[config.mk]
export PLATFORM = ihp-sg13g2
export DESIGN_NAME = turn_sequencer
export DESIGN_NICKNAME = d
export VERILOG_FILES = /design/src/rtl/turn_sequencer.sv
export SDC_FILE = /design/constraint.sdc
export NUM_CORES = 1
export LEC_CHECK = 0
export BUFFER_PORTS_ARGS = -buffer_cell sg13g2_buf_4
export CAP_MARGIN = 25
export CORE_ASPECT_RATIO = 0.9
export CORE_MARGIN = 22
export CORE_UTILIZATION = 60
export CTS_BUF_LIST = sg13g2_buf_4
export DETAILED_ROUTE_END_ITERATION = 7
export HOLD_SLACK_MARGIN = 0.02
export PLACE_DENSITY = 0.8
export RECOVER_POWER = 100
export SLEW_MARGIN = 25
export SYNTH_ARGS = -nofsm -noshare
export SYNTH_HDL_FRONTEND = slang
export SYNTH_HIERARCHICAL = 1
export SYNTH_SLANG_ARGS = --single-unit
[constraint.sdc]
create_clock -name i_clk -period 2.9 [get_ports i_clk]
set_input_delay 0.58 -clock i_clk [delete_from_list [all_inputs] [get_ports i_clk]]
set_output_delay 0.58 -clock i_clk [all_outputs]
set_load 0.005 [all_outputs]
[src/rtl/turn_sequencer.sv]
// Turn/hazard indicator sequencer for a bank of NLEDS LEDs: walks a dot or grows a bar
// left/right at a CLK_DIV step rate, and flashes the whole bank NFLASH times on hazard.
module turn_sequencer #(
  parameter int NLEDS   = 8,
  parameter int CLK_DIV = 1,
  parameter int NFLASH  = 3
) (
  input  logic             i_clk,
  input  logic             i_reset,
  input  logic             i_left_stb,
  input  logic             i_right_stb,
  input  logic             i_hazard_stb,
  input  logic             i_fill,
  output logic [NLEDS-1:0] o_led,
  output logic             o_busy
);
  localparam int PW = $clog2(NLEDS);
  localparam int DW = (CLK_DIV > 1) ? $clog2(CLK_DIV) : 1;
  localparam int FW = $clog2(2*NFLASH+1);
  localparam logic [PW-1:0]    POS_LAST   = PW'(NLEDS-1);
  localparam logic [DW-1:0]    DIV_LAST   = DW'(CLK_DIV-1);
  localparam logic [FW-1:0]    FLASH_LAST = FW'(2*NFLASH-1);
  localparam logic [NLEDS-1:0] LED_ALL    = {NLEDS{1'b1}};
  localparam logic [NLEDS-1:0] LED_OFF    = {NLEDS{1'b0}};

  typedef enum logic [1:0] {
    S_IDLE   = 2'd0,
    S_LEFT   = 2'd1,
    S_RIGHT  = 2'd2,
    S_HAZARD = 2'd3
  } state_t;

  state_t           state_q, state_d;
  logic [PW-1:0]    pos_q, pos_d;
  logic [DW-1:0]    div_q, div_d;
  logic [FW-1:0]    flash_q, flash_d;
  logic             fill_q, fill_d;
  logic [NLEDS-1:0] led_q, led_d;
  logic             busy_q, busy_d;

  logic          stb_l, stb_r, tick, at_end, reverse;
  logic [PW-1:0] pos_step;

  function automatic logic [NLEDS-1:0] led_bit(input logic [PW-1:0] p);
    return NLEDS'(1) << p;
  endfunction

  assign stb_l    = i_left_stb & ~i_right_stb;
  assign stb_r    = i_right_stb & ~i_left_stb;
  assign tick     = (div_q == DIV_LAST);
  // LEFT and RIGHT share one branch; these select the direction-dependent terms
  assign at_end   = (state_q == S_LEFT) ? (pos_q == POS_LAST) : (pos_q == PW'(0));
  assign reverse  = (state_q == S_LEFT) ? stb_r : stb_l;
  assign pos_step = (state_q == S_LEFT) ? (pos_q + PW'(1)) : (pos_q - PW'(1));

  // Next-state and next-pattern logic
  always_comb begin
    state_d = state_q;
    pos_d   = pos_q;
    div_d   = div_q;
    flash_d = flash_q;
    fill_d  = fill_q;
    led_d   = led_q;
    case (state_q)
      S_IDLE: begin
        div_d   = '0;
        flash_d = '0;
        if (i_hazard_stb) begin
          state_d = S_HAZARD;
          led_d   = LED_ALL;
        end else if (stb_l) begin
          state_d = S_LEFT;
          pos_d   = '0;
          fill_d  = i_fill;
          led_d   = led_bit(PW'(0));
        end else if (stb_r) begin
          state_d = S_RIGHT;
          pos_d   = POS_LAST;
          fill_d  = i_fill;
          led_d   = led_bit(POS_LAST);
        end else begin
          led_d   = LED_OFF;
        end
      end
      S_LEFT, S_RIGHT: begin
        if (i_hazard_stb) begin
          state_d = S_HAZARD;
          led_d   = LED_ALL;
          div_d   = '0;
          flash_d = '0;
        end else if (tick && at_end) begin
          state_d = S_IDLE;
          led_d   = LED_OFF;
          div_d   = '0;
        end else if (reverse) begin
          // divider is held so the reversed pattern keeps the remaining hold time
          state_d = (state_q == S_LEFT) ? S_RIGHT : S_LEFT;
          if (fill_q) begin
            led_d = led_bit(pos_q);
          end else begin
            led_d = led_q;
          end
        end else if (tick) begin
          pos_d = pos_step;
          div_d = '0;
          led_d = fill_q ? (led_q | led_bit(pos_step)) : led_bit(pos_step);
        end else begin
          div_d = div_q + DW'(1);
        end
      end
      S_HAZARD: begin
        if (tick) begin
          div_d = '0;
          if (flash_q == FLASH_LAST) begin
            state_d = S_IDLE;
            led_d   = LED_OFF;
            flash_d = '0;
          end else begin
            led_d   = ~led_q;
            flash_d = flash_q + FW'(1);
          end
        end else begin
          div_d = div_q + DW'(1);
        end
      end
      default: begin
        state_d = S_IDLE;
        led_d   = LED_OFF;
        div_d   = '0;
        flash_d = '0;
      end
    endcase
    busy_d = (state_d != S_IDLE);
  end

  // State and output registers
  always_ff @(posedge i_clk) begin
    if (i_reset) begin
      state_q <= S_IDLE;
      pos_q   <= '0;
      div_q   <= '0;
      flash_q <= '0;
      fill_q  <= 1'b0;
      led_q   <= LED_OFF;
      busy_q  <= 1'b0;
    end else begin
      state_q <= state_d;
      pos_q   <= pos_d;
      div_q   <= div_d;
      flash_q <= flash_d;
      fill_q  <= fill_d;
      led_q   <= led_d;
      busy_q  <= busy_d;
    end
  end

  assign o_led  = led_q;
  assign o_busy = busy_q;

  turn_sequencer_chk #(.NLEDS(NLEDS), .PW(PW)) u_chk (
    .i_clk   (i_clk),
    .i_reset (i_reset),
    .i_state (state_q),
    .i_pos   (pos_q),
    .i_led   (led_q),
    .i_busy  (busy_q),
    .i_fill  (fill_q)
  );
endmodule

// Invariant checker for turn_sequencer registered state.
module turn_sequencer_chk #(
  parameter int NLEDS = 8,
  parameter int PW    = 3
) (
  input logic             i_clk,
  input logic             i_reset,
  input logic [1:0]       i_state,
  input logic [PW-1:0]    i_pos,
  input logic [NLEDS-1:0] i_led,
  input logic             i_busy,
  input logic             i_fill
);
  localparam logic [1:0] ST_IDLE  = 2'd0;
  localparam logic [1:0] ST_LEFT  = 2'd1;
  localparam logic [1:0] ST_RIGHT = 2'd2;

  logic             armed_q;
  logic             walking_s;
  logic [NLEDS-1:0] bit_s, below_s, above_s;

  // A single contiguous run of ones (or zero) leaves nothing after adding its lowest bit
  function automatic logic is_run(input logic [NLEDS-1:0] x);
    logic [NLEDS-1:0] low;
    low = x & (~x + NLEDS'(1));
    return (x & (x + low)) == '0;
  endfunction

  assign walking_s = (i_state == ST_LEFT) || (i_state == ST_RIGHT);
  assign bit_s     = NLEDS'(1) << i_pos;
  assign below_s   = bit_s - NLEDS'(1);
  assign above_s   = ~((bit_s << 1) - NLEDS'(1));

  // Checks start one cycle after the first reset so register contents are defined
  always_ff @(posedge i_clk) begin
    armed_q <= armed_q | i_reset;
  end

  always @(posedge i_clk) begin
    if (armed_q) begin
      a_busy:  assert (i_busy == (i_state != ST_IDLE));
      a_idle:  assert ((i_state != ST_IDLE) || (i_led == '0));
      a_state: assert (i_state inside {2'd0, 2'd1, 2'd2, 2'd3});
      if (walking_s) begin
        a_nz:   assert (i_led != '0);
        a_pos:  assert ((i_led & bit_s) != '0);
        a_walk: assert (i_fill || $onehot0(i_led));
        a_run:  assert (!i_fill || is_run(i_led));
        a_left: assert (!i_fill || (i_state != ST_LEFT)  || ((i_led & above_s) == '0));
        a_rght: assert (!i_fill || (i_state != ST_RIGHT) || ((i_led & below_s) == '0));
      end
    end
  end
endmodule

[ihp-sg13g2_excerpts/config.mk]
# From ihp-sg13g2/config.mk (excerpt)
# The design's config.mk overrides what is set with ?=.
export DONT_USE_CELLS += \
sg13g2_lgcp_1 \
sg13g2_sighold \
sg13g2_slgcp_1 \
sg13g2_dfrbp_2
export IO_PLACER_V ?= Metal2
export IO_PLACER_H ?= Metal3
export MIN_ROUTING_LAYER    ?= Metal2
export MAX_ROUTING_LAYER    ?= Metal5
[ihp-sg13g2_excerpts/tech.lef]
# From ihp-sg13g2/lef/sg13g2_tech.lef (excerpt)
LAYER Metal2
  TYPE ROUTING ;
  DIRECTION VERTICAL ;
  PITCH 0.48 ;
  WIDTH 0.20 ;
END Metal2
LAYER Metal3
  TYPE ROUTING ;
  DIRECTION HORIZONTAL ;
  PITCH 0.42 ;
  WIDTH 0.20 ;
END Metal3
LAYER Metal4
  TYPE ROUTING ;
  DIRECTION VERTICAL ;
  PITCH 0.48 ;
  WIDTH 0.20 ;
END Metal4
LAYER Metal5
  TYPE ROUTING ;
  DIRECTION HORIZONTAL ;
  PITCH 0.42 ;
  WIDTH 0.20 ;
END Metal5
# From ihp-sg13g2/lef/sg13g2_stdcell.lef (excerpt)
SITE CoreSite
  CLASS CORE ;
  SIZE 0.48 BY 3.78 ;
END CoreSite
[ihp-sg13g2_excerpts/setRC.tcl]
# From ihp-sg13g2/setRC.tcl (excerpt)
# kohm/um and pF/um, for estimates until the routed wires are extracted.
set_layer_rc -layer Metal2 -resistance 2.53519E-03 -capacitance 1.69121E-04
set_layer_rc -layer Metal3 -resistance 1.54329E-03 -capacitance 1.82832E-04
set_layer_rc -layer Metal4 -resistance 6.31424E-04 -capacitance 1.66454E-04
set_layer_rc -layer Metal5 -resistance 6.84051E-04 -capacitance 8.57431E-05
set_wire_rc -signal -resistance 2.07259E-03 -capacitance 1.73072E-04
set_wire_rc -clock -resistance 2.48603E-03 -capacitance 1.44812E-04
[ihp-sg13g2_excerpts/cells.lib]
/* Parts of the Liberty data used for synthesis and timing (excerpt, values as in the source).
   Cells: for some kinds of gate, the type with the most instances after synthesis of run 1. Some
   cells of the worst setup path after layout of run 1 are included. Some of that path's arcs have
   their delay table, with only the index points near the path's slews and loads. Where several
   tables fit an arc's edges, the slowest sets its delay; tables that set no delay on this path are
   left out. Further tables are examples, with their first few index points only. Other cells,
   attributes and tables are omitted. */
/* ihp-sg13g2/lib/sg13g2_stdcell_typ_1p20V_25C.lib */
library (sg13g2_stdcell_typ_1p20V_25C) {
  delay_model : table_lookup;
  capacitive_load_unit (1,pf);
  leakage_power_unit : "1pW";
  time_unit : "1ns";
  voltage_unit : "1V";
  nom_temperature : 25;
  nom_voltage : 1.2;
  operating_conditions (sg13g2_stdcell_typ_1p20V_25C) {
    process : 1;
    temperature : 25;
    voltage : 1.2;
  }
  power_lut_template (POWER_7x7ds1) {
    variable_1 : input_transition_time;
    variable_2 : total_output_net_capacitance;
  }
  lu_table_template (TIMING_DELAY_7x7ds1) {
    variable_1 : input_net_transition;
    variable_2 : total_output_net_capacitance;
  }
  power_lut_template (passive_POWER_7x1ds1) {
    variable_1 : input_transition_time;
  }
  cell (sg13g2_a21oi_1) {
    area : 9.072;
    cell_leakage_power : 114.477;
    pin (Y) {
      direction : "output";
      function : "!((A1*A2)+B1)";
    }
    pin (A1) {
      direction : "input";
      capacitance : 0.00301392;
    }
    pin (A2) {
      direction : "input";
      capacitance : 0.00304949;
    }
    pin (B1) {
      direction : "input";
      capacitance : 0.00287829;
    }
  }
  cell (sg13g2_a221oi_1) {
    area : 14.5152;
    pin (Y) {
      direction : "output";
      function : "!((A1*A2)+(B1*B2)+C1)";
      timing () {
        related_pin : "B2";
        timing_sense : negative_unate;
        timing_type : combinational;
        when : "(A1 * !A2 * B1 * !C1)";
        cell_rise (TIMING_DELAY_7x7ds1) {
          index_1 ("0.0186, 0.0966, 0.174");
          index_2 ("0.001, 0.0234, 0.039");
          values ( \
            "0.107336, 0.3069, 0.444153", \
            "0.136267, 0.33759, 0.475176", \
            "0.157489, 0.364341, 0.502094" \
          );
        }
      }
    }
    pin (A1) {
      direction : "input";
      capacitance : 0.00296655;
    }
    pin (A2) {
      direction : "input";
      capacitance : 0.00300247;
    }
    pin (B1) {
      direction : "input";
      capacitance : 0.00292453;
    }
    pin (B2) {
      direction : "input";
      capacitance : 0.00302059;
    }
    pin (C1) {
      direction : "input";
      capacitance : 0.0028559;
    }
  }
  cell (sg13g2_buf_1) {
    area : 7.2576;
    pin (X) {
      direction : "output";
      function : "A";
      timing () {
        related_pin : "A";
        timing_sense : positive_unate;
        timing_type : combinational;
        cell_rise (TIMING_DELAY_7x7ds1) {
          index_1 ("0.0966, 0.174, 0.3294, 0.6408");
          index_2 ("0.0234, 0.039");
          values ( \
            "0.149228, 0.192875", \
            "0.170779, 0.214343", \
            "0.202704, 0.246186", \
            "0.249008, 0.292117" \
          );
        }
      }
    }
    pin (A) {
      direction : "input";
      capacitance : 0.00226339;
    }
  }
  cell (sg13g2_dfrbpq_1) {
    area : 48.9888;
    cell_leakage_power : 510.516;
    pin (Q) {
      direction : "output";
      function : "IQ";
    }
    pin (CLK) {
      direction : "input";
      capacitance : 0.00276968;
      internal_power () {
        rise_power (passive_POWER_7x1ds1) {
          index_1 ("0.0186, 0.0966");
          values ( \
            "0.0110468, 0.0106605" \
          );
        }
      }
    }
    pin (D) {
      direction : "input";
      capacitance : 0.00141962;
    }
    pin (RESET_B) {
      direction : "input";
      capacitance : 0.00508666;
    }
    ff (IQ,IQN) {
      clear : "RESET_B'";
      clocked_on : "CLK";
      next_state : "D";
    }
  }
  cell (sg13g2_nor2_1) {
    area : 7.2576;
    cell_leakage_power : 82.9235;
    pin (Y) {
      direction : "output";
      function : "!(A+B)";
    }
    pin (A) {
      direction : "input";
      capacitance : 0.00304068;
    }
    pin (B) {
      direction : "input";
      capacitance : 0.00291906;
    }
  }
  cell (sg13g2_nor2b_1) {
    area : 9.072;
    pin (Y) {
      direction : "output";
      function : "!(A+!B_N)";
      timing () {
        related_pin : "B_N";
        timing_sense : positive_unate;
        timing_type : combinational;
        cell_rise (TIMING_DELAY_7x7ds1) {
          index_1 ("0.0966, 0.174");
          index_2 ("0.001, 0.0234, 0.039");
          values ( \
            "0.105429, 0.236985, 0.327056", \
            "0.126989, 0.258726, 0.348764" \
          );
        }
      }
    }
    pin (A) {
      direction : "input";
      capacitance : 0.00292348;
    }
    pin (B_N) {
      direction : "input";
      capacitance : 0.00226593;
    }
  }
  cell (sg13g2_o21ai_1) {
    area : 9.072;
    cell_leakage_power : 126.64;
    pin (Y) {
      direction : "output";
      function : "!((A1+A2)*B1)";
      internal_power () {
        related_pin : "B1";
        rise_power (POWER_7x7ds1) {
          index_1 ("0.0186, 0.0966");
          index_2 ("0.001, 0.0234, 0.039");
          values ( \
            "0.00172614, 0.00224959, 0.00224182", \
            "0.00156982, 0.00200902, 0.00204874" \
          );
        }
      }
    }
    pin (A1) {
      direction : "input";
      capacitance : 0.00337155;
    }
    pin (A2) {
      direction : "input";
      capacitance : 0.0033406;
    }
    pin (B1) {
      direction : "input";
      capacitance : 0.00320963;
    }
  }
  cell (sg13g2_or2_1) {
    area : 9.072;
    pin (X) {
      direction : "output";
      function : "(A+B)";
      timing () {
        related_pin : "A";
        timing_sense : positive_unate;
        timing_type : combinational;
        cell_rise (TIMING_DELAY_7x7ds1) {
          index_1 ("0.3294, 0.6408");
          index_2 ("0.001, 0.0234");
          values ( \
            "0.152188, 0.221451", \
            "0.198737, 0.275622" \
          );
        }
      }
    }
    pin (A) {
      direction : "input";
      capacitance : 0.00246875;
    }
    pin (B) {
      direction : "input";
      capacitance : 0.00229712;
    }
  }
}
* The excerpt's cells in the synthesized netlist of run 1
** Cells by type
- o21ai_1 :: count 36, area of all instances 326.6 um2
- a21oi_1 :: count 27, area of all instances 244.9 um2
- nor2_1 :: count 25, area of all instances 181.4 um2
- dfrbpq_1 :: count 18, area of all instances 881.8 um2
- buf_1 :: count 13, area of all instances 94.3 um2
- a221oi_1 :: count 10, area of all instances 145.2 um2
- nor2b_1 :: count 5, area of all instances 45.4 um2
- or2_1 :: count 3, area of all instances 27.2 um2
- other types (23) :: count 112, area of all instances 1142.9 um2
- all cells :: count 249, area of all instances 3089.7 um2

* Cell delays on the worst setup path of the routed design of run 1
With extracted wires. A load is pins plus wire; the timer also models wire resistance, so a delay can differ from the table's value at that load.
** Start of the path
- Kind :: register to register
- Clock arrival at the launching flip-flop :: 0.1829 ns
** Arc by arc
- dfrbpq_1 :: timing arc CLK -> Q, edge in and out rise -> rise, wire delay to the input 0.0000 ns, input transition 0.0373 ns, output load 0.0291 pF, cell delay 0.2464 ns, output arrival 0.4293 ns
- buf_1 :: timing arc A -> X, edge in and out rise -> rise, wire delay to the input 0.0002 ns, input transition 0.1236 ns, output load 0.0289 pF, cell delay 0.1719 ns, output arrival 0.6014 ns
- nor2b_1 :: timing arc B_N -> Y, edge in and out rise -> rise, wire delay to the input 0.0002 ns, input transition 0.1239 ns, output load 0.0281 pF, cell delay 0.2718 ns, output arrival 0.8734 ns
- buf_1 :: timing arc A -> X, edge in and out rise -> rise, wire delay to the input 0.0003 ns, input transition 0.2434 ns, output load 0.0357 pF, cell delay 0.2193 ns, output arrival 1.0929 ns
- a22oi_1 :: timing arc B2 -> Y, edge in and out rise -> fall, wire delay to the input 0.0003 ns, input transition 0.1519 ns, output load 0.0083 pF, cell delay 0.1111 ns, output arrival 1.2044 ns
- nor4_1 :: timing arc C -> Y, edge in and out fall -> rise, wire delay to the input 0.0001 ns, input transition 0.0929 ns, output load 0.0358 pF, cell delay 0.5355 ns, output arrival 1.7399 ns
- or2_1 :: timing arc A -> X, edge in and out rise -> rise, wire delay to the input 0.0004 ns, input transition 0.6322 ns, output load 0.0129 pF, cell delay 0.2383 ns, output arrival 1.9786 ns
- a21oi_1 :: timing arc B1 -> Y, edge in and out rise -> fall, wire delay to the input 0.0001 ns, input transition 0.0731 ns, output load 0.0035 pF, cell delay 0.0452 ns, output arrival 2.0239 ns
- a221oi_1 :: timing arc B2 -> Y, edge in and out fall -> rise, wire delay to the input 0.0000 ns, input transition 0.0655 ns, output load 0.0043 pF, cell delay 0.1539 ns, output arrival 2.1778 ns
** At the end point
- Data arrival time :: 2.1779 ns
- Required time :: 2.9458 ns
- Setup slack :: 0.7679 ns

==> qor.json, run 1 <==
{
  "setup_path": {
    "r2r_endpoint": "o_led[3]",
    "worstSetupEndpointType": "flop",
    "reg_to_reg_critical_path_startpoint": "state_q[0]",
    "critPathMaxStageDelay_ns": 0.54,
    "critical-path-slowest-cell": "sg13g2_nor4_1",
    "setup.reg_to_reg.worst_slack_ns": 0.77,
    "number_of_cell_instances_on_the_worst_register_to_register_path": 8,
    "path_common_cell": "sg13g2_buf_1",
    "startpoint_types": "flop",
    "arrival_ns": 2.18,
    "timing.setup.critical_path_class": "flop to flop",
    "critical_path.cell_chain": "buf_1 -> nor2b_1 -> buf_1 -> a22oi_1 -> nor4_1 -> or2_1 -> a21oi_1 -> a221oi_1",
    "critPathMaxFanout": 8,
    "worstPathRequired_ns": 2.95
  },
  "synth": {
    "synth_area_leader_cell": "sg13g2_dfrbpq_1",
    "syn_area_sq_um": 3090,
    "syn_inst": 249,
    "synth_compound_gate_area_share": 0.266,
    "share_of_synthesized_area_spent_on_multiplexers": 0.0235,
    "synth_area_leaders": "sg13g2_dfrbpq_1 29%, sg13g2_o21ai_1 11%, sg13g2_a21oi_1 7.9%, sg13g2_nor2_1 5.9%, sg13g2_nor3_1 5.0%",
    "synth.yosys.seq_area_share": 0.285,
    "synth.ff_latch_count": 18,
    "synthDistinctLibCells": 31,
    "proportion_of_netlist_area_held_by_the_largest_area_contributor": 0.285,
    "synth_simple_gate_area_share": 0.328,
    "synthesis.area_per_instance_sq_um": 12.4,
    "combinational_family_with_the_most_area_after_synthesis": "simple AND/OR/NAND/NOR gates",
    "post_synth_xor_area_fraction": 0.00940,
    "postSynth.topFlopCell": "sg13g2_dfrbpq_1",
    "ys.warnings.count": 3
  },
  "power": {
    "report.power.total_uw": 896,
    "p_per_area_nw_per_um2": 261,
    "static-leakage-power_uw": 0.0992,
    "peakVddDrop_v": 0.00227
  },
  "grt": {
    "grt_pass1_wl_mm": 10.9,
    "globalRouteOverflowTotal": 0,
    "largest_net_degree_at_the_start_of_global_routing": 9,
    "number_of_global_route_vias_before_repair": 1868,
    "grt_antenna_before_repair": 0,
    "globalRouteTotalUtil": 0.0695
  },
  "sta": {
    "worst_slew_margin_rel": 0.748,
    "setup-violations-final": 0,
    "min_period_over_period": 0.735,
    "timing_max_transition_violations_final": 0,
    "final_period_minus_worst_setup_slack_ns": 2.13,
    "total_negative_setup_slack_ns": 0,
    "achievable-frequency_mhz": 469,
    "finalHoldViolations": 0,
    "postLayoutSetupSlackWorst_ns": 0.768,
    "clock_skew_ns": 0.00696,
    "grt_setup_unrepaired": "false",
    "worst-slew-pin-transition_ns": 0.632,
    "number_of_max_fanout_violations_in_the_final_report": 0
  },
  "placement": {
    "pre_cts_ws_ns": 0.958,
    "dpl.hpwl_mm": 4.93,
    "globalplace.congestion": 0.475,
    "dpl-instance-area_sq_um": 3360,
    "place.port_buffers": 14
  },
  "clock_network": {
    "htree_num_levels": 2,
    "clk-insertion-delay-late_ns": 0.19,
    "cts.clk_slew.worst_paths_ns": 0.04,
    "cts_repair_resize_count": 0,
    "cts-root-to-sink-buffers": 2,
    "ctsHoldBuffers": 0,
    "postCtsSetupBuffers": 0,
    "numCtsBuffers": 5,
    "cts.root.buffer_cell": "sg13g2_buf_4",
    "cts_sinks": 18,
    "tritoncts": "done"
  },
  "drt": {
    "first_iter_violations": 180,
    "antenna_violating_nets_post_route": 0,
    "wl_per_cell_um": 22.0,
    "drt-total-wl_mm": 6.33,
    "mean_number_of_vias_per_cell": 6.57,
    "firstDrtPassIters": 4,
    "route.vias.total": 1891,
    "drc_errors": 0
  },
  "status": {
    "status": "completed"
  },
  "floorplan": {
    "die_w_um": 120,
    "placementRows": 17,
    "floorplan.core_area_sq_um": 4840,
    "well_tap_count": 0,
    "die-height_um": 112,
    "design.die.area_sq_um": 13400,
    "initial_core_util": 0.638,
    "io-pin-count": 15
  },
  "hold_path": {
    "worst_hold_path.num_cells": 2,
    "hold_start": "flash_q[1]",
    "worst_hold_path_type": "flop to flop",
    "whs_endpoint": "flash_q[2]"
  },
  "run": {
    "max_cap_viol_count": 0
  },
  "final_layout": {
    "finish.instance_area_sq_um": 3430,
    "finalCoreUtilization": 0.709,
    "insertedDiodeCount": 0,
    "flow.area_growth_from_synthesis_pct": 11.0,
    "count_of_nets_after_finishing": 294,
    "post_route_cells_drive_above_1_share": 0.0417
  }
}
## layout make-up
cell class / count / area, sq um
Tie cell: 18 / 131
Fill cell: 265 / 1410
Clock buffer: 5 / 72.6
Inverter: 12 / 65.3
Sequential cell: 18 / 882
Clock inverter: 2 / 10.9
Multi-Input combinational cell: 199 / 1920
Timing Repair Buffer: 34 / 348
## metrics by stage
stage               hold slack, ns  cells
finish                       0.329    288
global route                 0.344    288
CTS                          0.327    288
detailed placement           0.317    281
global placement             0.311    281
floorplan                    0.293    266
## kinds of logic (layout without fill, tap and decap cells)
family,Yosys count,after routing
AO/OA/AOI/OAI,82,82
flip-flops,18,18
XOR/XNOR,2,2
buffers and inverters,31,53
other,1,18
multiplexers,4,4
AND/OR/NAND/NOR,111,111
## cells in the mapped netlist, types with 4 or more instances
cell type and count:
sg13g2_a221oi_1 10, sg13g2_nand3_1 11, sg13g2_and2_1 8, sg13g2_nor2b_1 5
sg13g2_a21o_1 4, sg13g2_a21oi_1 27, sg13g2_buf_2 4, sg13g2_inv_1 12
sg13g2_nand2_1 12, sg13g2_nor4_1 6, sg13g2_a22oi_1 5, sg13g2_mux2_1 4
sg13g2_buf_1 13, sg13g2_o21ai_1 36, sg13g2_nor3_1 17, sg13g2_dfrbpq_1 18
sg13g2_nand2b_1 9, sg13g2_nor2_1 25
## routing by layer
| layer | wire (um) | GRT usage | up-vias |
|---|---|---|---|
| Metal2 | 3160 | 0.178 | 867 |
| Metal3 | 2850 | 0.109 | 51 |
| Metal5 | 50 | 0 | - |
| Metal4 | 271 | 0 | 5 |
| Metal1 | - | - | 968 |
## critical path: cells and delay by family, from the launching register on
family | cells | cell delay [ns]
AO/OA/AOI/OAI | 3 | 0.31
flip-flops | 1 | 0.25
buffers and inverters | 2 | 0.39
AND/OR/NAND/NOR | 3 | 1.05
## layout by cell type, fill, tap and decap left out
| cell type | instances |
|---|---|
| sg13g2_a22oi_1 | 5 |
| sg13g2_mux2_1 | 4 |
| sg13g2_or4_1 | 1 |
| sg13g2_nand3_1 | 11 |
| sg13g2_dlygate4sd2_1 | 9 |
| sg13g2_nand2_1 | 12 |
| sg13g2_and2_1 | 8 |
| sg13g2_tiehi | 18 |
| sg13g2_o21ai_1 | 36 |
| sg13g2_buf_4 | 10 |
| sg13g2_or3_1 | 1 |
| sg13g2_nor2_1 | 25 |
| sg13g2_nand4_1 | 3 |
| sg13g2_a21oi_1 | 27 |
| sg13g2_nor3_1 | 17 |
| sg13g2_nor2b_1 | 6 |
| sg13g2_nand2b_1 | 9 |
| sg13g2_or2_1 | 3 |
| sg13g2_and3_1 | 2 |
| sg13g2_dfrbpq_1 | 18 |
| sg13g2_buf_1 | 20 |
| sg13g2_a221oi_1 | 10 |
| sg13g2_nand3b_1 | 3 |
| sg13g2_nor2b_2 | 2 |
| sg13g2_inv_1 | 14 |
| sg13g2_and4_1 | 1 |
| sg13g2_a21o_1 | 4 |
| sg13g2_xor2_1 | 2 |
| sg13g2_nor4_1 | 7 |
## worst max-delay path by stage
stage / slack, ns / depth (start not counted) / end / start
finish: 0.77 / 8 / o_led[3] / state_q[0]
CTS: 1.06 / 8 / o_led[3] / state_q[0]
floorplan: 1.30 / 7 / o_led[3] / i_left_stb
global route: 0.63 / 8 / o_led[3] / state_q[0]
global placement: 0.99 / 9 / o_led[1] / i_left_stb
detailed placement: 0.96 / 8 / o_led[3] / i_right_stb
## power breakdown
group / internal, uW / total (uW) / switching [uW]
clock network: 65.4 / 126 / 60.2
logic: 142 / 348 / 206
registers: 392 / 422 / 30.0
total: 599 / 896 / 296
## registers in the layout, summed over array words and instances, names as in the netlist
register and cells:
o_led 8, o_busy 1, pos_q 3, state_q 2, flash_q 3, fill_q 1
Power figures use the tool's default switching activity.
==> run 2, diff against run 1 <==
--- a/config.mk
+++ b/config.mk
@@ -5,15 +5,16 @@
 export SDC_FILE = /design/constraint.sdc
 export NUM_CORES = 1
 export LEC_CHECK = 0
+export ABC_AREA = 1
 export BUFFER_PORTS_ARGS = -buffer_cell sg13g2_buf_4
 export CAP_MARGIN = 25
 export CORE_ASPECT_RATIO = 0.9
 export CORE_MARGIN = 22
-export CORE_UTILIZATION = 60
+export CORE_UTILIZATION = 55
 export CTS_BUF_LIST = sg13g2_buf_4
 export DETAILED_ROUTE_END_ITERATION = 7
 export HOLD_SLACK_MARGIN = 0.02
-export PLACE_DENSITY = 0.8
+export PLACE_DENSITY = 0.79
 export RECOVER_POWER = 100
 export SLEW_MARGIN = 25
 export SYNTH_ARGS = -nofsm -noshare
==> constraint.sdc (replaced) <==
create_clock -name i_clk -period 1.95 [get_ports i_clk]
set_input_delay 0.39 -clock i_clk [delete_from_list [all_inputs] [get_ports i_clk]]
set_output_delay 0.39 -clock i_clk [all_outputs]
set_load 0.005 [all_outputs]
==> run 2 against run 1 <==
  * Utilization shrank 4.1 points
  * Non-clock buffer count is 14 lower
  * First-iteration DRC count down 50%
  * Routed wire length is 21% lower
  * Synthesized area fell by 20%
  * Clock skew is 0.0042 ns lower
  * Cell count shrank 12%
  * Sequential power is 91% higher
  * Critical endpoint is now o_led[5]
  * Critical path type is now input port to flop
  * Via count is 21% lower
  * Flip-flop and latch count stayed put
  * Global-route usage decreased by 0.80 points
  * Final area down 17%
==> qor.json, run 2 <==
{
  "status": {
    "status": "completed"
  },
  "power": {
    "p_per_area": {"value": 652, "unit": "nW/um^2", "change": "+150%"},
    "static-leakage-power": {"value": 0.0972, "unit": "uW", "change": "-2.0%"},
    "power.combinational.fraction": {"value": 0.467, "change": "+0.079"},
    "seq_power_share": {"value": 0.433, "change": "-0.039"},
    "peakVddDrop": {"value": 0.0128, "unit": "V", "change": "+460%"},
    "p_sw_frac": {"value": 0.402, "change": "+0.0709"},
    "clock_power_share": {"value": 0.099, "change": "-0.041"},
    "cell_internal_pwr": {"value": 1110, "unit": "uW", "change": "+85%"},
    "switching_power": {"value": 746, "unit": "uW", "change": "+150%"}
  },
  "synth": {
    "synth_area_leader_cell": "sg13g2_dfrbpq_1",
    "syn_inst": {"value": 215, "change": "-14%"},
    "synth_compound_gate_area_share": {"value": 0.228, "change": "-0.0378"},
    "post_synth_xor_area_fraction": {"value": 0.00587, "change": "-0.00353"},
    "most_frequently_used_cell_type_in_the_post_synthesis_netlist": "sg13g2_nand2_1",
    "synth_area_leaders": "sg13g2_dfrbpq_1 36%, sg13g2_nand2_1 17%, sg13g2_a21oi_1 12%, sg13g2_o21ai_1 9.2%, sg13g2_inv_1 5.7%",
    "synth_common_cells": "58 x sg13g2_nand2_1, 34 x sg13g2_a21oi_1, 26 x sg13g2_inv_1",
    "synth.ff_latch_count": {"value": 18, "change": "unchanged"},
    "synthesis.area_per_instance": {"value": 11.5, "unit": "sq um", "change": "-7.3%"},
    "share_of_synthesized_area_spent_on_multiplexers": {"value": 0, "change": "-0.0235"},
    "synthDistinctLibCells": {"value": 22, "change": "-29%"},
    "postSynth.topFlopCell": "sg13g2_dfrbpq_1",
    "synth.yosys.seq_area_share": {"value": 0.357, "change": "+0.0712"},
    "combinational_family_with_the_most_area_after_synthesis": "simple AND/OR/NAND/NOR gates",
    "proportion_of_netlist_area_held_by_the_largest_area_contributor": {"value": 0.357, "change": "+0.0712"},
    "syn_area": {"value": 2470, "unit": "sq um", "change": "-20%"},
    "ys.warnings.count": {"value": 3, "change": "unchanged"},
    "synth_simple_gate_area_share": {"value": 0.318, "change": "-0.0100"}
  },
  "drt": {
    "route.vias.total": {"value": 1498, "change": "-21%"},
    "wl_per_cell": {"value": 19.6, "unit": "um", "change": "-11%"},
    "mean_number_of_vias_per_cell": {"value": 5.90, "change": "-10%"},
    "firstDrtPassIters": {"value": 4, "change": "unchanged"},
    "drc_errors": {"value": 0, "change": "unchanged"},
    "first_iter_violations": {"value": 90, "change": "-50%"},
    "antenna_violating_nets_post_route": {"value": 0, "change": "unchanged"},
    "drt-total-wl": {"value": 4.98, "unit": "mm", "change": "-21%"}
  },
  "setup_path": {
    "path_length_in_cells_of_the_critical_path": {"value": 11, "change": "+3"},
    "critPathMaxFanout": {"value": 6, "change": "-2"},
    "critPathMaxStageDelay": {"value": 0.26, "unit": "ns", "change": "-0.28 ns"},
    "startpoint_types": "input port",
    "path_common_cell": "sg13g2_nand2_1",
    "worstSetupEndpointType": "flop",
    "critical_path.cell_chain": "buf_4 -> inv_2 -> nand2_1 -> o21ai_1 -> inv_2 -> nor3_1 -> nand2_1 -> buf_1 -> nand2_1 -> a21oi_1 -> a21oi_1",
    "number_of_cell_instances_on_the_worst_register_to_register_path": {"value": 8, "change": "unchanged"},
    "timing.critical_path.max_delay_family": "simple AND/OR/NAND/NOR gates",
    "critical-path-slowest-cell": "sg13g2_o21ai_1",
    "arrival": {"value": 1.68, "unit": "ns", "change": "-0.50 ns"},
    "timing.setup.critical_path_class": "input port to flop",
    "worstPathRequired": {"value": 2.02, "unit": "ns", "change": "-0.93 ns"},
    "critical_path.n_buffers_inverters": {"value": 4, "change": "+2"}
  },
  "sta": {
    "fin_hold_ws": {"value": 0.316, "unit": "ns", "change": "-0.0127 ns"},
    "timing_max_transition_violations_final": {"value": 0, "change": "unchanged"},
    "min_period_over_period": 0.829,
    "clock_skew": {"value": 0.00275, "unit": "ns", "change": "-0.00421 ns"},
    "worst_slew_margin_rel": {"value": 0.887, "change": "+0.139"},
    "setup-violations-final": {"value": 0, "change": "unchanged"},
    "finalHoldViolations": {"value": 0, "change": "unchanged"},
    "grt_setup_unrepaired": "false",
    "worst-slew-pin-transition": {"value": 0.284, "unit": "ns", "change": "-0.348 ns"},
    "total_negative_setup_slack": {"value": 0, "unit": "ns", "change": "unchanged"},
    "final_period_minus_worst_setup_slack_ns": 1.62,
    "number_of_max_fanout_violations_in_the_final_report": {"value": 0, "change": "unchanged"},
    "achievable-frequency_mhz": 619
  },
  "final_layout": {
    "insertedDiodeCount": {"value": 0, "change": "unchanged"},
    "largest_register_ffs": {"value": 8, "change": "unchanged"},
    "flow.area_growth_from_synthesis_pct": 15.2,
    "post_route_cells_drive_above_1_share": {"value": 0.0591, "change": "+0.0174"},
    "most-common-layout-cells": "62 x sg13g2_nand2_1, 35 x sg13g2_a21oi_1, 29 x sg13g2_inv_1",
    "final_common_cell": "sg13g2_nand2_1",
    "finalCoreUtilization": {"value": 0.668, "change": "-0.0410"},
    "count_of_nets_after_finishing": {"value": 260, "change": "-12%"},
    "n_fill_cell": {"value": 236, "change": "-11%"}
  },
  "grt": {
    "grt_antenna_before_repair": {"value": 0, "change": "unchanged"},
    "number_of_global_route_vias_before_repair": {"value": 1449, "change": "-22%"},
    "grt_pass1_wl": {"value": 8.16, "unit": "mm", "change": "-25%"},
    "globalRouteOverflowTotal": {"value": 0, "change": "unchanged"},
    "largest_net_degree_at_the_start_of_global_routing": {"value": 9, "change": "unchanged"},
    "globalRouteTotalUtil": {"value": 0.0615, "change": "-0.00800"}
  },
  "clock_network": {
    "htree_num_levels": {"value": 2, "change": "unchanged"},
    "postCtsSetupBuffers": {"value": 0, "change": "unchanged"},
    "cts_sinks": {"value": 18, "change": "unchanged"},
    "tritoncts": "done",
    "cts_repair_resize_count": {"value": 0, "change": "unchanged"},
    "clk-insertion-delay-late": {"value": 0.19, "unit": "ns", "change": "about the same"},
    "ctsHoldBuffers": {"value": 0, "change": "unchanged"},
    "numCtsBuffers": {"value": 5, "change": "unchanged"},
    "cts.clk_slew.worst_paths": {"value": 0.04, "unit": "ns", "change": "about the same"},
    "cts.root.buffer_cell": "sg13g2_buf_4",
    "cts-root-to-sink-buffers": {"value": 2, "change": "unchanged"}
  },
  "hold_path": {
    "worst_hold_path.num_cells": {"value": 2, "change": "unchanged"},
    "worst_hold_path_type": "flop to flop"
  },
  "floorplan": {
    "well_tap_count": {"value": 0, "change": "unchanged"},
    "placementRows": {"value": 16, "change": "-1"},
    "die_w": {"value": 115, "unit": "um", "change": "-4.1%"},
    "die-height": {"value": 108, "unit": "um", "change": "-4.0%"},
    "io-pin-count": {"value": 15, "change": "unchanged"},
    "floorplan.core_area": {"value": 4270, "unit": "sq um", "change": "-12%"},
    "initial_core_util": {"value": 0.580, "change": "-0.0586"},
    "design.die.area": {"value": 12300, "unit": "sq um", "change": "-8.0%"}
  },
  "run": {
    "max_cap_viol_count": {"value": 0, "change": "unchanged"}
  },
  "placement": {
    "globalplace.congestion": {"value": 0.483, "change": "+1.6%"},
    "place.port_buffers": {"value": 14, "change": "unchanged"},
    "dpl.hpwl": {"value": 3.93, "unit": "mm", "change": "-20%"}
  }
}
[run 2: worst reg2reg max path: cells and delay by family (launching register included)]
kind / cells / stage delay, ns
buffers and inverters: 1 / 0.15
DFF: 1 / 0.25
and+or+nand+nor: 4 / 0.63
xor gates and xnor gates: 1 / 0.30
AOI/OAI and AO/OA: 2 / 0.16
[run 2: kinds of logic after synthesis]
kind of cell,after synthesis
XOR/XNOR,1
flip-flops,18
other,1
buffers and inverters,35
AO/OA/AOI/OAI,61
AND/OR/NAND/NOR,99
[run 2: power groups by stage]
stage	clock network (uW)	logic, uW	registers, uW
floorplan	0	639	780
global placement	0	869	819
detailed placement	0	891	823
CTS	192	896	818
global route	209	994	824
finish	185	867	805
[run 2: path summary, 6_finish.rpt]
kind	end	from	slack, ns
worst max-delay path	o_led[5]	i_left_stb	0.33
worst min-delay path	flash_q[2]	flash_q[2]	0.32
worst max register to register	o_led[5]	state_q[0]	0.34
worst min register to register	flash_q[2]	flash_q[2]	0.32
[run 2: per-stage QoR]
stage | setup WS [ns] | total power [uW] | area, sq um | std cells
2_1_floorplan | 0.715 | 1420 | 2600 | 232
3_3_place_gp | 0.397 | 1690 | 2800 | 247
3_5_place_dp | 0.316 | 1710 | 2800 | 247
4_1_cts | 0.482 | 1910 | 2880 | 254
5_1_grt | 0.231 | 2030 | 2850 | 254
6_report | 0.333 | 1860 | 2850 | 254
[run 2: routing by layer]
metal | global-route usage | part of all wire | wire [um] | vias up
Metal1 | - | - | - | 773
Metal2 | 0.162 | 0.54 | 2690 | 692
Metal3 | 0.0916 | 0.43 | 2130 | 33
Metal4 | 0.00203 | 0.033 | 162 | 0
Metal5 | 0 | 0 | 0 | -
[run 2: area by class of cell]
cell class | count | area [sq um] | share of cell area
multi-input combinational | 161 | 1340 | 0.469
sequential | 18 | 882 | 0.310
clock inverter | 2 | 10.9 | 0.00382
inverter | 30 | 169 | 0.0592
clock buffer | 5 | 72.6 | 0.0255
timing repair buffer | 20 | 247 | 0.0866
tie | 18 | 131 | 0.0459
==> run 3, diff against run 2 <==
--- a/config.mk
+++ b/config.mk
@@ -8,13 +8,12 @@
 export ABC_AREA = 1
 export BUFFER_PORTS_ARGS = -buffer_cell sg13g2_buf_4
 export CAP_MARGIN = 25
-export CORE_ASPECT_RATIO = 0.9
 export CORE_MARGIN = 22
-export CORE_UTILIZATION = 55
+export CORE_UTILIZATION = 60
 export CTS_BUF_LIST = sg13g2_buf_4
 export DETAILED_ROUTE_END_ITERATION = 7
 export HOLD_SLACK_MARGIN = 0.02
-export PLACE_DENSITY = 0.79
+export PLACE_DENSITY = 0.82
 export RECOVER_POWER = 100
 export SLEW_MARGIN = 25
 export SYNTH_ARGS = -nofsm -noshare
==> constraint.sdc (replaced) <==
create_clock -name i_clk -period 1.61 [get_ports i_clk]
set_input_delay 0.322 -clock i_clk [delete_from_list [all_inputs] [get_ports i_clk]]
set_output_delay 0.322 -clock i_clk [all_outputs]
set_load 0.005 [all_outputs]
==> run 3 against run 2 <==
  * Worst hold slack got worse by 0.037 ns
  * First-iteration DRC count is 110% higher
  * Routed wire length grew 2.7%
  * Combinational power up 26%
  * Global-route usage grew 0.22 points
  * Largest cell class unchanged
  * Setup slack worse by 0.075 ns
  * Final area is 1.2% higher
  * Non-clock buffer count grew 2
  * Clock power grew 24%
  * Die area fell by 5.1%
  * Clock-buffer cell count is the same
==> qor.json, run 3 (synthesis gave the netlist of run 2 again) <==
{
  "sta": {
    "finalHoldViolations": {"value": 0, "change": "unchanged"},
    "worst-slew-pin-transition": {"value": 0.278, "unit": "ns", "change": "-0.00656 ns"},
    "setup-violations-final": {"value": 0, "change": "unchanged"},
    "achievable-frequency_mhz": 740,
    "grt_setup_unrepaired": "false",
    "fin_hold_ws": {"value": 0.279, "unit": "ns", "change": "-0.0373 ns"},
    "number_of_max_fanout_violations_in_the_final_report": {"value": 0, "change": "unchanged"},
    "final_period_minus_worst_setup_slack_ns": 1.35,
    "worst_slew_margin_rel": {"value": 0.889, "change": "+0.00262"},
    "timing_max_transition_violations_final": {"value": 0, "change": "unchanged"},
    "total_negative_setup_slack": {"value": 0, "unit": "ns", "change": "unchanged"},
    "min_period_over_period": 0.840,
    "clock_skew": {"value": 0.00805, "unit": "ns", "change": "+0.00530 ns"}
  },
  "grt": {
    "globalRouteOverflowTotal": {"value": 0, "change": "unchanged"},
    "grt_pass1_wl": {"value": 8.50, "unit": "mm", "change": "+4.2%"},
    "grt_antenna_before_repair": {"value": 0, "change": "unchanged"},
    "largest_net_degree_at_the_start_of_global_routing": {"value": 9, "change": "unchanged"},
    "number_of_global_route_vias_before_repair": {"value": 1440, "change": "-0.62%"},
    "globalRouteTotalUtil": {"value": 0.0637, "change": "+0.00219"}
  },
  "power": {
    "peakVddDrop": {"value": 0.00829, "unit": "V", "change": "-35%"},
    "seq_power_share": {"value": 0.426, "change": "-0.007"},
    "p_sw_frac": {"value": 0.408, "change": "+0.00689"},
    "cell_internal_pwr": {"value": 1360, "unit": "uW", "change": "+22%"},
    "p_per_area": {"value": 798, "unit": "nW/um^2", "change": "+22%"},
    "report.power.total": {"value": 2300, "unit": "uW", "change": "+24%"},
    "switching_power": {"value": 939, "unit": "uW", "change": "+26%"},
    "power.combinational.fraction": {"value": 0.474, "change": "+0.007"},
    "clock_power_share": {"value": 0.100, "change": "about the same"},
    "static-leakage-power": {"value": 0.0729, "unit": "uW", "change": "-25%"}
  },
  "clock_network": {
    "cts.root.buffer_cell": "sg13g2_buf_4",
    "postCtsSetupBuffers": {"value": 0, "change": "unchanged"},
    "htree_num_levels": {"value": 2, "change": "unchanged"},
    "cts_sinks": {"value": 18, "change": "unchanged"},
    "cts_repair_resize_count": {"value": 0, "change": "unchanged"},
    "tritoncts": "done",
    "numCtsBuffers": {"value": 5, "change": "unchanged"},
    "cts-root-to-sink-buffers": {"value": 2, "change": "unchanged"},
    "cts.clk_slew.worst_paths": {"value": 0.05, "unit": "ns", "change": "about the same"},
    "clk-insertion-delay-late": {"value": 0.19, "unit": "ns", "change": "about the same"},
    "ctsHoldBuffers": {"value": 0, "change": "unchanged"}
  },
  "final_layout": {
    "n_fill_cell": {"value": 188, "change": "-20%"},
    "count_of_nets_after_finishing": {"value": 262, "change": "+0.77%"},
    "multi_input_gate_area": {"value": 1350, "unit": "sq um", "change": "+1.1%"},
    "final-seq-area": {"value": 882, "unit": "sq um", "change": "unchanged"},
    "post_route_cells_drive_above_1_share": {"value": 0.0742, "change": "+0.0152"},
    "finalCoreUtilization": {"value": 0.747, "change": "+0.0792"},
    "insertedDiodeCount": {"value": 0, "change": "unchanged"},
    "final_common_cell": "sg13g2_nand2_1",
    "most-common-layout-cells": "60 x sg13g2_nand2_1, 35 x sg13g2_a21oi_1, 28 x sg13g2_inv_1",
    "flow.area_growth_from_synthesis_pct": 16.6,
    "finish.instance_area": {"value": 2880, "unit": "sq um", "change": "+1.2%"},
    "largest_register_ffs": {"value": 8, "change": "unchanged"}
  },
  "drt": {
    "mean_number_of_vias_per_cell": {"value": 6.09, "change": "+3.3%"},
    "firstDrtPassIters": {"value": 4, "change": "unchanged"},
    "metal3RoutedLength": {"value": 2.10, "unit": "mm", "change": "-1.4%"},
    "drt-total-wl": {"value": 5.11, "unit": "mm", "change": "+2.7%"},
    "route.layer.metal2.wl": {"value": 2.50, "unit": "mm", "change": "-6.8%"},
    "route.vias.total": {"value": 1559, "change": "+4.1%"},
    "antenna_violating_nets_post_route": {"value": 0, "change": "unchanged"},
    "wl_per_cell": {"value": 20.0, "unit": "um", "change": "+1.8%"},
    "wl_metal4": {"value": 499, "unit": "um", "change": "+210%"},
    "first_iter_violations": {"value": 191, "change": "+110%"},
    "drc_errors": {"value": 0, "change": "unchanged"}
  },
  "setup_path": {
    "setup.reg_to_reg.worst_slack": {"value": 0.26, "unit": "ns", "change": "-0.08 ns"},
    "r2r_endpoint": "o_busy",
    "arrival": {"value": 1.42, "unit": "ns", "change": "-0.26 ns"},
    "critPathMaxFanout": {"value": 6, "change": "unchanged"},
    "timing.critical_path.max_delay_family": "simple AND/OR/NAND/NOR gates",
    "critPathMaxStageDelay": {"value": 0.25, "unit": "ns", "change": "about the same"},
    "critical-path-slowest-cell": "sg13g2_dfrbpq_1",
    "number_of_cell_instances_on_the_worst_register_to_register_path": {"value": 10, "change": "+2"},
    "critical_path.n_buffers_inverters": {"value": 2, "change": "-2"},
    "worstSetupEndpointType": "flop",
    "path_length_in_cells_of_the_critical_path": {"value": 10, "change": "-1"},
    "critical_path.endpoint": "o_busy",
    "worstPathRequired": {"value": 1.68, "unit": "ns", "change": "-0.34 ns"},
    "worst_setup_path_startpoint": "state_q[0]",
    "critical_path.cell_chain": "inv_1 -> nor2_1 -> nand2_1 -> nand2_1 -> nand2_2 -> inv_1 -> a21oi_1 -> o21ai_1 -> a21oi_1 -> nand2b_1",
    "startpoint_types": "flop",
    "timing.setup.critical_path_class": "flop to flop",
    "reg_to_reg_critical_path_startpoint": "state_q[0]"
  },
  "floorplan": {
    "design.die.area": {"value": 11700, "unit": "sq um", "change": "-5.1%"},
    "placementRows": {"value": 16, "change": "unchanged"},
    "floorplan.core_area": {"value": 3860, "unit": "sq um", "change": "-9.5%"},
    "initial_core_util": {"value": 0.641, "change": "+0.0610"},
    "die-height": {"value": 108, "unit": "um", "change": "+0.54%"},
    "die_w": {"value": 108, "unit": "um", "change": "-5.7%"},
    "well_tap_count": {"value": 0, "change": "unchanged"},
    "io-pin-count": {"value": 15, "change": "unchanged"}
  },
  "placement": {
    "dpl.hpwl": {"value": 4.01, "unit": "mm", "change": "+2.0%"},
    "place.port_buffers": {"value": 14, "change": "unchanged"},
    "dpl-instance-area": {"value": 2810, "unit": "sq um", "change": "+0.52%"},
    "globalplace.congestion": {"value": 0.491, "change": "+1.6%"}
  },
  "run": {
    "max_cap_viol_count": {"value": 0, "change": "unchanged"}
  },
  "hold_path": {
    "worst_hold_path_type": "input port to flop"
  },
  "status": {
    "status": "completed"
  }
}
==> run 3: worst min path at each step <==
stage | start | end | slack, ns | depth (start not counted)
finish | i_reset | state_q[0] | 0.28 | 2
global route | i_reset | state_q[0] | 0.27 | 2
CTS | i_reset | state_q[0] | 0.28 | 2
detailed placement | flash_q[2] | flash_q[2] | 0.33 | 2
global placement | flash_q[2] | flash_q[2] | 0.30 | 2
floorplan | flash_q[2] | flash_q[2] | 0.28 | 2
==> run 3: per-stage QoR <==
step	worst slack, ns	std cells
after detailed placement	0.209	249
after global routing	0.0978	256
final	0.258	256
after floorplan	0.443	232
after global placement	0.235	249
after CTS	0.319	256
==> run 3: area by class of cell <==
type | instances | area share
Clock inverter | 2 | 0.00378
Sequential cell | 18 | 0.306
Tie cell | 18 | 0.0453
Clock buffer | 5 | 0.0252
Inverter | 30 | 0.0604
Multi-Input combinational cell | 161 | 0.469
Timing Repair Buffer | 22 | 0.0906
==> run 3: worst register-to-register path, stage by stage (launching register included) <==
cell             delay, ns
sg13g2_dfrbpq_1       0.25
sg13g2_inv_1          0.08
sg13g2_nor2_1         0.10
sg13g2_nand2_1        0.14
sg13g2_nand2_1        0.07
sg13g2_nand2_2        0.08
sg13g2_inv_1          0.08
sg13g2_a21oi_1        0.17
sg13g2_o21ai_1        0.08
sg13g2_a21oi_1        0.09
sg13g2_nand2b_1       0.09
==> run 3: layer usage <==
| layer | global-route usage | vias up | share of wire |
|---|---|---|---|
| Metal1 | - | 777 | - |
| Metal2 | 0.173 | 677 | 0.49 |
| Metal3 | 0.0899 | 103 | 0.41 |
| Metal4 | 0.00321 | 2 | 0.098 |
| Metal5 | 0 | - | 0.0014 |
==> run 3: power by group through the flow <==
stage	sequential [uW]	combinational (uW)	clock (uW)
5_1_grt	997	1240	252
3_5_place_dp	993	1090	0
2_1_floorplan	945	775	0
4_1_cts	987	1110	233
3_3_place_gp	992	1060	0
6_report	980	1090	229
